--- src/rtl/digit_sum_pkg.sv ---
// Shared definitions for the dual-rail sum capture block.
// Latency: none (constants, types and a helper function only).
// Backpressure: not applicable.
package digit_sum_pkg;

    localparam int NUM_DIGITS = 32;

    // Dual-rail codes, written as {rail1, rail0}
    localparam logic [1:0] CODE_NULL    = 2'b00;
    localparam logic [1:0] CODE_DATA0   = 2'b01;
    localparam logic [1:0] CODE_DATA1   = 2'b10;
    localparam logic [1:0] CODE_ILLEGAL = 2'b11;

    typedef enum logic {
        ST_COLLECT = 1'b0,
        ST_FLUSH   = 1'b1
    } state_t;

    function automatic logic code_is_null(input logic [1:0] code);
        return code == CODE_NULL;
    endfunction

endpackage

--- src/rtl/digit_capture_cell.sv ---
// One dual-rail digit: rail synchronizers plus the capture/flush handshake bit.
// Latency: input DATA to o_captured high is SYNC_STAGES+1 clocks.
// Backpressure: i_flush gates capture vs. release; the top decides when to flush.
module digit_capture_cell
    import digit_sum_pkg::*;
#(
    parameter int SYNC_STAGES = 2
) (
    input  logic clk,
    input  logic init_n,
    input  logic i_run,
    input  logic i_flush,
    input  logic i_r1,
    input  logic i_r0,
    output logic o_captured,
    output logic o_bit
`ifdef DIGIT_SUM_ILLEGAL_CHECK_EN
    ,
    output logic o_illegal
`endif
);

    logic [SYNC_STAGES-1:0] r_sync1;
    logic [SYNC_STAGES-1:0] r_sync0;
    logic                   r_captured;
    logic                   r_shadow;

    logic [1:0] w_code;
    logic       w_is_null;
    logic       w_is_data;

    assign w_code    = {r_sync1[SYNC_STAGES-1], r_sync0[SYNC_STAGES-1]};
    assign w_is_null = code_is_null(w_code);

`ifdef DIGIT_SUM_ILLEGAL_CHECK_EN
    // An 11 digit is neither DATA nor NULL, so it freezes this cell while present
    assign w_is_data = (w_code == CODE_DATA0) || (w_code == CODE_DATA1);
    assign o_illegal = (w_code == CODE_ILLEGAL);
`else
    assign w_is_data = !w_is_null;
`endif

    always_ff @(posedge clk or negedge init_n) begin
        if (!init_n) begin
            r_sync1 <= '0;
            r_sync0 <= '0;
        end else if (i_run) begin
            r_sync1 <= {r_sync1[SYNC_STAGES-2:0], i_r1};
            r_sync0 <= {r_sync0[SYNC_STAGES-2:0], i_r0};
        end
    end

    always_ff @(posedge clk or negedge init_n) begin
        if (!init_n) begin
            r_captured <= 1'b0;
            r_shadow   <= 1'b0;
        end else if (i_run) begin
            if (!i_flush && !r_captured && w_is_data) begin
                r_captured <= 1'b1;
                r_shadow   <= w_code[1];
            end else if (i_flush && r_captured && w_is_null) begin
                r_captured <= 1'b0;
            end
        end
    end

    assign o_captured = r_captured;
    assign o_bit      = r_shadow;

endmodule

--- src/rtl/digit_sum_capture32.sv ---
// Captures a 32-digit dual-rail sum into a one-word valid/ready buffer (macro DIGIT_SUM_ILLEGAL_CHECK_EN adds err_illegal).
// Latency: word loads one clock after the last digit completes; digit completion is SYNC_STAGES+1 clocks.
// Backpressure: a full buffer holds COLLECT with sum_comp high, stalling the upstream counter losslessly.
module digit_sum_capture32
    import digit_sum_pkg::*;
#(
    parameter int SYNC_STAGES = 2
) (
    input  logic                  clk,
    input  logic                  init_n,
    input  logic [NUM_DIGITS-1:0] sum_r1,
    input  logic [NUM_DIGITS-1:0] sum_r0,
    output logic [NUM_DIGITS-1:0] sum_comp,
    output logic                  out_valid,
    input  logic                  out_ready,
    output logic [NUM_DIGITS-1:0] out_value
`ifdef DIGIT_SUM_ILLEGAL_CHECK_EN
    ,
    output logic                  err_illegal
`endif
);

    logic                  r_run;
    state_t                r_state;
    state_t                w_state_nxt;
    logic                  w_load;
    logic                  w_flush;
    logic                  w_all_captured;
    logic                  w_none_captured;
    logic                  w_buf_free;
    logic [NUM_DIGITS-1:0] w_captured;
    logic [NUM_DIGITS-1:0] w_shadow;
    logic                  r_out_valid;
    logic [NUM_DIGITS-1:0] r_out_value;

`ifdef DIGIT_SUM_ILLEGAL_CHECK_EN
    logic [NUM_DIGITS-1:0] w_illegal;
    logic                  r_err_illegal;
`endif

    // Release is seen on the first edge; logic starts working on the second
    always_ff @(posedge clk or negedge init_n) begin
        if (!init_n) begin
            r_run <= 1'b0;
        end else begin
            r_run <= 1'b1;
        end
    end

    assign w_flush = (r_state == ST_FLUSH);

    for (genvar gi = 0; gi < NUM_DIGITS; gi++) begin : g_digit
        digit_capture_cell #(
            .SYNC_STAGES (SYNC_STAGES)
        ) u_cell (
            .clk        (clk),
            .init_n     (init_n),
            .i_run      (r_run),
            .i_flush    (w_flush),
            .i_r1       (sum_r1[gi]),
            .i_r0       (sum_r0[gi]),
            .o_captured (w_captured[gi]),
            .o_bit      (w_shadow[gi])
`ifdef DIGIT_SUM_ILLEGAL_CHECK_EN
            ,
            .o_illegal  (w_illegal[gi])
`endif
        );
    end

    assign w_all_captured  = &w_captured;
    assign w_none_captured = ~|w_captured;
    assign w_buf_free      = !r_out_valid || out_ready;

    always_comb begin
        w_state_nxt = r_state;
        w_load      = 1'b0;
        case (r_state)
            ST_COLLECT: begin
                if (w_all_captured && w_buf_free) begin
                    w_load      = 1'b1;
                    w_state_nxt = ST_FLUSH;
                end
            end
            ST_FLUSH: begin
                if (w_none_captured) begin
                    w_state_nxt = ST_COLLECT;
                end
            end
            default: w_state_nxt = ST_COLLECT;
        endcase
    end

    always_ff @(posedge clk or negedge init_n) begin
        if (!init_n) begin
            r_state <= ST_COLLECT;
        end else if (r_run) begin
            r_state <= w_state_nxt;
        end
    end

    always_ff @(posedge clk or negedge init_n) begin
        if (!init_n) begin
            r_out_valid <= 1'b0;
            r_out_value <= '0;
        end else if (r_run) begin
            if (w_load) begin
                r_out_valid <= 1'b1;
                r_out_value <= w_shadow;
            end else if (r_out_valid && out_ready) begin
                r_out_valid <= 1'b0;
            end
        end
    end

`ifdef DIGIT_SUM_ILLEGAL_CHECK_EN
    always_ff @(posedge clk or negedge init_n) begin
        if (!init_n) begin
            r_err_illegal <= 1'b0;
        end else if (r_run && (|w_illegal)) begin
            r_err_illegal <= 1'b1;
        end
    end

    assign err_illegal = r_err_illegal;
`endif

    assign sum_comp  = w_captured;
    assign out_valid = r_out_valid;
    assign out_value = r_out_value;

endmodule
--- config.mk ---
export PLATFORM = ihp-sg13g2
export DESIGN_NAME = digit_sum_capture32
export DESIGN_NICKNAME = d
export VERILOG_FILES = /design/src/rtl/digit_sum_pkg.sv /design/src/rtl/digit_capture_cell.sv /design/src/rtl/digit_sum_capture32.sv
export SDC_FILE = /design/constraint.sdc
export NUM_CORES = 1
export LEC_CHECK = 0
export BUFFER_PORTS_ARGS = -buffer_cell sg13g2_buf_2
export CELL_PAD_IN_SITES_DETAIL_PLACEMENT = 1
export CELL_PAD_IN_SITES_GLOBAL_PLACEMENT = 1
export CORE_UTILIZATION = 30
export DETAILED_ROUTE_END_ITERATION = 10
export PLACE_DENSITY = 0.63
export SETUP_SLACK_MARGIN = 0.02
export SLEW_MARGIN = 20
export SYNTH_ARGS = -nofsm -noshare
export SYNTH_HDL_FRONTEND = slang
export SYNTH_SLANG_ARGS = --single-unit
--- constraint.sdc ---
create_clock -name clk -period 1.4 [get_ports clk]
set_input_delay 0.28 -clock clk [delete_from_list [all_inputs] [get_ports clk]]
set_output_delay 0.28 -clock clk [all_outputs]
set_load 0.005 [all_outputs]
==> run metrics, run 1 <==
initial antenna violation count 0; Routed Metal2 length 18600 um; syn avg cell area 22.6 um2; Starting Density 0.305; clock buffer depth 3; crit-path most repeated cell buf_4; Metal4 WL between 400 and 500 um; peak supply drop between 7 and 8 mV; TritonCTS buffer count 38; Clk pwr share 0.292; Metal3 routed WL 16600 um; via count 6263; worst r2r dst out_value[29]; number of antenna diodes 0; Core Box Area 0.0573 mm2; vias in the first global route 7026; crit path from g_digit[24].u_cell.o_captured; Hold Path Class in2reg; DR DRC count 0; Reg clk slew, reported paths 20 ps; PortBufs roughly 130; area of the multi-input gates approximately 0.0054 mm2; Final #Nets 1056; WHS Path Cells 2; num tapcells 0; Mapped Cells 773; WL per Instance between 30 and 40 um; row count 63; Mapped Nets 840; Seq/Total Area, Yosys 0.638; Slew Limit Headroom 0.896; clock latency on the worst-skew pair 300 ps; max-fanout violation count 0; crit share post-route 0.914; Power Density 960 mW/mm2; NetSw around 4000 uW; startpoint type of the worst setup path register; maxcap violations 0; Final GP Congestion between 0.4 and 0.5; worst reg-to-reg setup slack 120 ps; Sequential Area between 0.01 and 0.015 mm2; Pleak 2.35 uW; Worst-Margin Slew 261 ps; RR Startpoint g_digit[24].u_cell.o_captured; P_int 15900 uW; CTS tree built; number of synthesized register bits 227; pin count of the biggest net entering global routing 9; worst-path cell chain nand4_1 > nor3_1 > nand3_1 > buf_4 > buf_4 > mux2_1; sequential share of power 0.568; die width between 200 and 300 um; crit path max fanout 8; Antenna Nets Post-Route 0; RSZ-0062 raised after global routing no; total grt overflow 0; Die H approximately 280 um; synth unique cells 21; Max Fclk 0.782 GHz; Root Driver buf_8; Final setup viols 0; fin crit period 1280 ps; share of post-route cells with drive strength above 1 0.199; io pins between 100 and 150; filler instances 3777; end of the critical path out_value[29]; Worst path max stage delay 230 ps; outcome finished, final reports clean; Worst R2R Path Depth 6; crit path kind reg2reg; All-Layer GR Usage 0.0615; Critical Path Slowest Stage Cell dfrbpq_1; first-pass GRT wire length between 50000 and 60000 um; Synth warnings 1; TritonRoute pass-1 iters 4; Post-CTS Setup Bufs 0; Final Skew just over 8 ps; Sw Share 0.202; H-tree levels 3; P&R area growth vs syn 18.9%; die area 0.0762 mm2; Final Hold Fails 0; synthesized area 0.0174 mm2; setup total negative slack 0 ps; WP data arrival roughly 1500 ps; via/cell ratio 6.32; DP HPWL 27900 um; routed wire length 35700 um; Critical Path Sink Type register; hold slack 173 ps; clock sinks 227; Worst Path Required 1570 ps; Slew Viols, Final 0; Comb pwr share 0.139; Iter 0 DRT Violations around 230
-- through the flow --
step	cell area, um2	total power [uW]	cells	setup WS [ps]	utilization
after CTS	20700	20100	991	103	0.362
after floorplan	17400	12700	773	386	-
after global placement	19000	14100	949	102	0.332
final	20700	19900	991	120	0.362
after global routing	20700	20700	991	23.2	0.362
after detailed placement	19000	14200	949	122	0.332
-- layout make-up --
type,count,area share
clock buffers,42,0.0825
inverters,65,0.0171
multi-input cells,414,0.261
flip-flops and latches,227,0.537
tie cells,1,0.000350
repair buffers,242,0.102
-- timing repair --
item,in CTS,in global routing
hold buffers,0,0
gates resized for setup,0,3
setup endpoints to repair,0,9
-- state kept, by name, indices dropped and copies added (netlist names) --
signal                     cells
r_run                          1
g_digit.u_cell.r_sync0        64
r_state                        1
g_digit.u_cell.o_bit          32
out_valid                      1
g_digit.u_cell.o_captured     32
out_value                     32
g_digit.u_cell.r_sync1        64
-- cell usage in the layout (no fill, tap or decap) --
cell type and instances:
nor2_1 65, buf_2 142, a22oi_1 31, nor3_2 1, nor3_1 2, mux2_1 160, buf_4 6, a21o_1 63
nand3_1 2, nand2b_2 1, dfrbpq_2 1, o21ai_1 32, buf_1 90, buf_16 33, nand2_1 4, nor4_1 8
nand4_1 10, a21oi_1 34, tiehi 1, inv_1 65, buf_8 13, nor2b_1 1, dfrbpq_1 226
-- power groups by stage --
stage                     clock network [uW]  registers, uW  logic [uW]
after global routing                    6120          11400        3120
after CTS                               5880          11300        2840
after detailed placement                   0          11400        2820
final                                   5820          11300        2770
after global placement                     0          11400        2760
after floorplan                            0          11100        1600
-- cell usage after synthesis --
cell,instances,area share
buf_4,3,0.0025
buf_8,3,0.0041
a22oi_1,31,0.019
mux2_1,160,0.17
a21oi_1,34,0.018
nand2b_1,1,0.00052
inv_1,65,0.020
nor2_1,65,0.027
buf_1,59,0.025
tiehi,1,0.00042
nor4_1,8,0.0050
o21ai_1,32,0.017
nand3_1,2,0.0010
nor2b_1,1,0.00052
dfrbpq_1,227,0.64
nand4_1,10,0.0062
nand2_1,4,0.0017
nor3_2,1,0.00094
nor3_1,2,0.0010
a21o_1,63,0.046
buf_2,1,0.00052
-- how the worst min path moves through the flow --
stage	end	from	slack, ps
after detailed placement	out_valid	out_valid	300
after global placement	out_valid	out_valid	290
after floorplan	out_valid	out_valid	280
final	g_digit[30].u_cell.r_sync0[0]	sum_r0[30]	170
after global routing	g_digit[27].u_cell.r_sync1[0]	sum_r1[27]	140
after CTS	g_digit[30].u_cell.r_sync0[0]	sum_r0[30]	150
-- kinds of logic (layout without fill, tap and decap cells) --
group                  Yosys count  after routing  synth area share
flip-flops                     227            227             0.638
AO/OA/AOI/OAI                  160            160            0.0995
multiplexers                   160            160             0.166
buffers and inverters          131            349            0.0519
AND/OR/NAND/NOR                 94             94            0.0440
other                            1              1          0.000416
-- per-layer routing --
metal   part of all wire  global-route usage  vias up
Metal5                 0                   0        -
Metal3              0.47               0.104       70
Metal4             0.013            0.000113        0
Metal1                 -                   -     3287
Metal2              0.52               0.145     2906
-- critical path: cells and delay by family, from the launching register on --
| family | cells | cell delay, ps |
|---|---|---|
| mux | 1 | 140 |
| buf+inv | 2 | 280 |
| flops | 1 | 230 |
| simple gates | 3 | 510 |
Power figures use the tool's default switching activity.
==> run 2: changes to the inputs <==
--- a/config.mk
+++ b/config.mk
@@ -11,8 +11,9 @@
 export CORE_UTILIZATION = 30
 export DETAILED_ROUTE_END_ITERATION = 10
 export PLACE_DENSITY = 0.63
+export REMOVE_ABC_BUFFERS = 1
 export SETUP_SLACK_MARGIN = 0.02
-export SLEW_MARGIN = 20
+export SLEW_MARGIN = 25
 export SYNTH_ARGS = -nofsm -noshare
 export SYNTH_HDL_FRONTEND = slang
 export SYNTH_SLANG_ARGS = --single-unit
==> run 2 against run 1 <==
Net effect: utilization grew 0.63 points; setup slack lost 28 ps; critical endpoint is now out_value[4]; sequential cell count is the same; clock power is essentially flat; sequential share of layout area shrank 0.89 points.
==> run metrics, run 2 (synthesized netlist as in run 1, its figures left out) <==
number of antenna diodes 0 (unchanged); clock latency on the worst-skew pair 290 ps (was 300 ps); Cell Area, Placed 0.0192 mm2 (was 0.0190 mm2); Die H 276 um (unchanged); peak supply drop 10.1 mV (was 7.92 mV); Worst Path Required 1570 ps (about the same); row count 63 (unchanged); die width 276 um (unchanged); initial antenna violation count 0 (unchanged); filler instances 3767 (was 3777); Worst-Margin Slew 274 ps (was 261 ps); All-Layer GR Usage 0.0596 (was 0.0615); TritonRoute pass-1 iters 6 (was 4); Slew Viols, Final 0 (unchanged); Reg clk slew, reported paths 20 ps (about the same); H-tree levels 3 (unchanged); Iter 0 DRT Violations 145 (was 233); CTS tree built (unchanged); Final Hold Fails 0 (unchanged); max-fanout violation count 0 (unchanged); Top Registers g_digit.u_cell.r_sync0: 64 flops, g_digit.u_cell.r_sync1: 64 flops (unchanged); vias in the first global route 6995 (was 7026); clock buffer depth 3 (unchanged); most common cell after layout, fill and taps aside dfrbpq_1 (unchanged); Power Density 942 mW/mm2 (was 960 mW/mm2); Root Driver buf_8 (unchanged); Slew Limit Headroom 0.891 (was 0.896); crit share post-route 0.934 (was 0.914); Core Box Area 0.0573 mm2 (unchanged); die area 0.0762 mm2 (unchanged); outcome finished, final reports clean (unchanged); most frequent cells in the layout 222 x dfrbpq_1, 160 x mux2_1, 142 x buf_2 (was 226 x dfrbpq_1, 160 x mux2_1, 142 x buf_2); overall power 19900 uW (about the same); share of post-route cells with drive strength above 1 0.211 (was 0.199); crit path kind reg2reg (unchanged); WP data arrival 1480 ps (was 1450 ps); via count 6144 (was 6263); Hold Buf Count CTS 0 (unchanged); Critical Path Sink Type register (unchanged); Starting Density 0.305 (unchanged); Final Skew 6.57 ps (was 8.06 ps); crit path max fanout 7 (was 8); DR DRC count 0 (unchanged); clock sinks 227 (unchanged); P&R area growth vs syn 20.9% (was 18.9%); routed wire length 34500 um (was 35700 um); Max Fclk 0.765 GHz (was 0.782 GHz); maxcap violations 0 (unchanged); Pleak 2.34 uW (was 2.35 uW); first-pass GRT wire length 51900 um (was 53000 um); total grt overflow 0 (unchanged); Final setup viols 0 (unchanged); Design Area, Final 0.0211 mm2 (was 0.0207 mm2); startpoint type of the worst setup path register (unchanged); num tapcells 0 (unchanged); via/cell ratio 6.08 (was 6.32); Final GP Congestion 0.482 (was 0.490); PortBufs 131 (unchanged); RSZ-0062 raised after global routing yes (was no); worst reg-to-reg setup slack 90 ps (was 120 ps); io pins 132 (unchanged); WL per Instance 34.2 um (was 36.0 um); Final #Nets 1075 (was 1056); fin crit period 1310 ps (was 1280 ps); Antenna Nets Post-Route 0 (unchanged); Hold Path Class in2reg (unchanged); pin count of the biggest net entering global routing 9 (unchanged); TritonCTS buffer count 38 (unchanged); DP HPWL 26700 um (was 27900 um)
==> run 2: cell types whose count changed in the layout (fill, tap and decap cells not counted) <==
cell / change
buf_16: +2
nand2b_1: +1
nor4_1: -1
dfrbpq_2: +4
nor3_1: -1
nand2b_2: -1
nor4_2: +1
nor3_2: +1
buf_8: +7
dfrbpq_1: -4
buf_4: +2
buf_1: +8
==> run 2: cell type report <==
cell class,count,area [um2],share of cell area
clock buffers,42,1710,0.0810
repair buffers,261,2470,0.117
flip-flops and latches,227,11100,0.528
multi-input cells,414,5430,0.257
tie cells,1,7.26,0.000344
inverters,65,354,0.0168
==> run 2: per-layer routing <==
layer | vias to the layer above | global-route usage | routed length [um]
Metal5 | - | 0 | 0
Metal4 | 0 | 0 | 115
Metal3 | 22 | 0.0989 | 16000
Metal2 | 2788 | 0.144 | 18400
Metal1 | 3334 | - | -
==> run 2: where the power goes <==
group	internal [uW]	switching, uW	total, uW
Combinational	1410	1390	2790
Sequential	10600	645	11300
Clock	3890	1910	5800
==> run 2: critical path, stage by stage (launching register included) <==
cell      delay, ps
dfrbpq_2        190
nand4_1         260
nor4_2          160
nand3_1         120
buf_2           120
buf_16           90
buf_1           100
mux2_1          140
==> run 2: timing repair <==
action	in CTS	in global routing
pin swaps	4	6
setup endpoints to repair	33	42
resized for setup	6	13
setup buffers	1	7
hold endpoints to repair	0	0
gates cloned	0	0
==> run 2: stage by stage <==
step / worst slack, ps / util / setup TNS (ps) / cells / hold WS [ps]
CTS: 23.9 / 0.365 / 0 / 1003 / 149
global placement: -174 / 0.335 / -3910 / 960 / 302
finish: 92.4 / 0.368 / 0 / 1010 / 181
global route: -3.79 / 0.368 / -3.79 / 1010 / 143
floorplan: -4320 / - / -524850 / 707 / 281
detailed placement: -155 / 0.335 / -3480 / 960 / 305
==> run 2: final timing paths <==
path / cells after the start / from / endpoint
min: 2 / sum_r1[13] / g_digit[13].u_cell.r_sync1[0]
max reg2reg: 7 / g_digit[16].u_cell.o_captured / out_value[4]
max: 7 / g_digit[16].u_cell.o_captured / out_value[4]
max in group asynchronous: 3 / init_n / g_digit[23].u_cell.o_bit
min in group asynchronous: 2 / init_n / g_digit[22].u_cell.r_sync1[1]
min reg2reg: 1 / g_digit[12].u_cell.r_sync1[0] / g_digit[12].u_cell.r_sync1[1]
==> run 3: changes to the inputs <==
--- a/config.mk
+++ b/config.mk
@@ -8,12 +8,15 @@
 export BUFFER_PORTS_ARGS = -buffer_cell sg13g2_buf_2
 export CELL_PAD_IN_SITES_DETAIL_PLACEMENT = 1
 export CELL_PAD_IN_SITES_GLOBAL_PLACEMENT = 1
+export CORE_MARGIN = 22
 export CORE_UTILIZATION = 30
 export DETAILED_ROUTE_END_ITERATION = 10
 export PLACE_DENSITY = 0.63
 export REMOVE_ABC_BUFFERS = 1
 export SETUP_SLACK_MARGIN = 0.02
+export SKIP_LAST_GASP = 1
 export SLEW_MARGIN = 25
 export SYNTH_ARGS = -nofsm -noshare
 export SYNTH_HDL_FRONTEND = slang
+export SYNTH_HIERARCHICAL = 1
 export SYNTH_SLANG_ARGS = --single-unit
==> run 3 against run 2 <==
Net effect: clock skew is 1.8 ps higher; synthesized cell count is 7.5% lower; design area is 0.86% lower; synthesized area is 1.5% lower; clock-buffer cell count stayed put; utilization is 0.097 points lower; first-iteration DRC count is 29% higher; critical path type unchanged; largest cell class unchanged; largest power group unchanged.
==> run metrics, run 3 <==
outcome finished, final reports clean (unchanged); Root Driver buf_8 (unchanged); Final #Nets 1059 (was 1075); H-tree levels 3 (unchanged); routed wire length 34500 um (about the same); Sw Share 0.210 (was 0.198); Top Registers g_digit.u_cell/r_sync0: 64 flops, g_digit.u_cell/r_sync1: 64 flops (was g_digit.u_cell.r_sync0: 64 flops, g_digit.u_cell.r_sync1: 64 flops); Max Fclk 0.785 GHz (was 0.765 GHz); WP data arrival 1440 ps (was 1480 ps); row count 63 (unchanged); max-fanout violation count 0 (unchanged); Synth warnings 35 (was 1); crit path max fanout 6 (was 7); Power Density 1020 mW/mm2 (was 942 mW/mm2); Metal2 Use GR 0.132 (was 0.144); gr busiest metal Metal2 (unchanged); Final setup viols 0 (unchanged); Metal4 WL 293 um (was 115 um); via/cell ratio 6.22 (was 6.08); clock sinks 227 (unchanged); Final Hold Fails 0 (unchanged); setup total negative slack 0 ps (unchanged); dominant synthesized flop cell dfrbpq_1 (unchanged); Comb pwr share 0.173 (was 0.141); Worst path max stage delay 220 ps (was 260 ps); Placement Setup Slack -110 ps (was -155 ps); pin count of the biggest net entering global routing 9 (unchanged); Sequential Area 0.0111 mm2 (about the same); most frequent cells in the layout 224 x dfrbpq_1, 160 x mux2_1, 143 x buf_2 (was 222 x dfrbpq_1, 160 x mux2_1, 142 x buf_2); CTS tree built (unchanged); total grt overflow 0 (unchanged); Worst R2R Path Depth 6 (was 7); Bufs and invs on worst path 2 (was 3); NetSw 4470 uW (was 3940 uW); maxcap violations 0 (unchanged); worst r2r dst out_value[17] (was out_value[4]); synth unique cells 18 (was 21); filler instances 3742 (was 3767); Yosys top cell by area dfrbpq_1 (unchanged); leading cell types by count after synthesis 227 x dfrbpq_1, 160 x mux2_1, 65 x o21ai_1, 38 x nand2_1 (was 227 x dfrbpq_1, 160 x mux2_1, 65 x inv_1, 65 x nor2_1, 63 x a21o_1); peak supply drop 12.7 mV (was 10.1 mV); TritonRoute pass-1 iters 4 (was 6); Core Box Area 0.0569 mm2 (was 0.0573 mm2); overall power 21300 uW (was 19900 uW); Iter 0 DRT Violations 187 (was 145); fin crit period 1270 ps (was 1310 ps); startpoint type of the worst setup path register (unchanged); PortBufs 131 (unchanged); Mapped Cells 715 (was 773); DP HPWL 26900 um (was 26700 um); top cells by area, synth dfrbpq_1 65%, mux2_1 17%, o21ai_1 3.4% (was dfrbpq_1 64%, mux2_1 17%, a21o_1 4.6%); Worst Path Required 1570 ps (about the same); grt Metal3 use 0.0962 (was 0.0989); P&R area growth vs syn 21.8% (was 20.9%); crit path kind reg2reg (unchanged); worst reg-to-reg setup slack 130 ps (was 90 ps); sequential share of power 0.555 (was 0.567); Final GP Congestion 0.521 (was 0.482); most common cell after layout, fill and taps aside dfrbpq_1 (unchanged); crit path from g_digit[14].u_cell/o_captured (was g_digit[16].u_cell.o_captured); crit share post-route 0.910 (was 0.934); share of post-route cells with drive strength above 1 0.231 (was 0.211); num tapcells 0 (unchanged); All-Layer GR Usage 0.0565 (was 0.0596); TritonCTS buffer count 38 (unchanged); die width 283 um (was 276 um); worst-path cell chain nand4_1 > nor3_2 > nand4_1 > buf_4 > buf_4 > mux2_1 (was nand4_1 > nor4_2 > nand3_1 > buf_2 > buf_16 > buf_1 > mux2_1); initial antenna violation count 0 (unchanged); Critical Path Slowest Stage Cell nand4_1 (unchanged); Antenna Nets Post-Route 0 (unchanged); synthesized area 0.0172 mm2 (was 0.0174 mm2); Hold Buf Count CTS 0 (unchanged); clock buffer depth 3 (unchanged); number of antenna diodes 0 (unchanged); DR DRC count 0 (unchanged); clock latency on the worst-skew pair 290 ps (about the same); RR Startpoint g_digit[14].u_cell/o_captured (was g_digit[16].u_cell.o_captured); Seq/Total Area, Yosys 0.648 (was 0.638); worst setup margin 126 ps (was 92.4 ps); WL per Instance 34.7 um (was 34.2 um); Reg clk slew, reported paths 20 ps (about the same); P_int 16800 uW (was 15900 uW); Starting Density 0.302 (was 0.305); most common cell in the netlist dfrbpq_1 (unchanged); Levels on crit path 6 (was 7); area of the multi-input gates 0.00578 mm2 (was 0.00543 mm2); CP top delay family simple AND/OR/NAND/NOR gates (unchanged); Final Skew 8.36 ps (was 6.57 ps); Metal3 routed WL 16100 um (was 16000 um); Routed Metal2 length 18100 um (was 18400 um); io pins 132 (unchanged); syn avg cell area 24.0 um2 (was 22.6 um2); GR Layer Usage Metal4 0.00123 (was 0); end of the critical path out_value[17] (was out_value[4]); Pleak 2.33 uW (was 2.34 uW); die area 0.0802 mm2 (was 0.0762 mm2); vias in the first global route 6984 (was 6995); Slew Viols, Final 0 (unchanged); Synth top area share 0.648 (was 0.638); first-pass GRT wire length 51700 um (was 51900 um); Die H 283 um (was 276 um); via count 6178 (was 6144); Slew Limit Headroom 0.880 (was 0.891); Critical Path Sink Type register (unchanged); Worst-Margin Slew 302 ps (was 274 ps); number of synthesized register bits 227 (unchanged); Clk pwr share 0.273 (was 0.292); RSZ-0062 raised after global routing no (was yes); Hold Path Class in2reg (unchanged)
-- run 3: cell count changes in the layout (fill, tap and decap cells not counted), moves of 9 or more --
cell      previous run  this run
nand2b_2             0        32
o21ai_1             32        65
nor2_1              65        35
nand2_1              4        38
nand2b_1             1        32
inv_1               65        35
a21o_1              63        32
buf_1               98        89
a21oi_1             34         0
-- run 3: per-stage QoR --
step	utilization	instances	cell area [um2]	hold WS, ps
final	0.367	994	20900	176
after global routing	0.367	994	20900	138
after CTS	0.367	994	20900	145
after detailed placement	0.336	951	19200	285
after global placement	0.336	951	19200	278
after floorplan	-	711	17100	269
-- run 3: kinds of logic after synthesis --
family                 after synthesis  share of synthesized area
AOI/OAI and AO/OA                  129                     0.0782
buffers and inverters               39                     0.0161
DFF                                227                      0.648
muxes                              160                      0.169
other                                1                   0.000423
and+or+nand+nor                    159                     0.0886
-- run 3: worst min path at each step --
| stage | start | end | cells after the start |
|---|---|---|---|
| floorplan | g_digit[0].u_cell/o_bit | g_digit[0].u_cell/o_bit | 2 |
| global placement | g_digit[2].u_cell/o_bit | g_digit[2].u_cell/o_bit | 2 |
| detailed placement | g_digit[3].u_cell/o_bit | g_digit[3].u_cell/o_bit | 2 |
| CTS | sum_r1[30] | g_digit[30].u_cell/r_sync1[0] | 2 |
| global route | sum_r1[17] | g_digit[17].u_cell/r_sync1[0] | 2 |
| finish | sum_r1[17] | g_digit[17].u_cell/r_sync1[0] | 2 |
-- run 3: power groups by stage --
| stage | clock network [uW] | registers, uW | logic [uW] |
|---|---|---|---|
| final | 5810 | 11800 | 3680 |
| after floorplan | 0 | 11800 | 2130 |
| after global placement | 0 | 11900 | 3700 |
| after global routing | 6140 | 12000 | 4140 |
| after detailed placement | 0 | 11900 | 3750 |
| after CTS | 5910 | 11900 | 3780 |
-- run 3: per-layer routing --
layer,vias to the layer above,part of all wire
Metal1,3288,-
Metal5,-,0.00020
Metal3,26,0.47
Metal4,2,0.0085
Metal2,2862,0.52
-- run 3: area by class of cell --
cell class | instances | share of cell area
timing repair buffer | 241 | 0.100
inverter | 35 | 0.00911
multi-input combinational | 448 | 0.276
clock buffer | 42 | 0.0817
sequential | 227 | 0.532
tie | 1 | 0.000347
-- run 3: what timing repair did --
action,CTS,global route
pin swaps,3,3
setup endpoints to repair,30,32
setup buffers,1,0
gates resized for setup,3,7
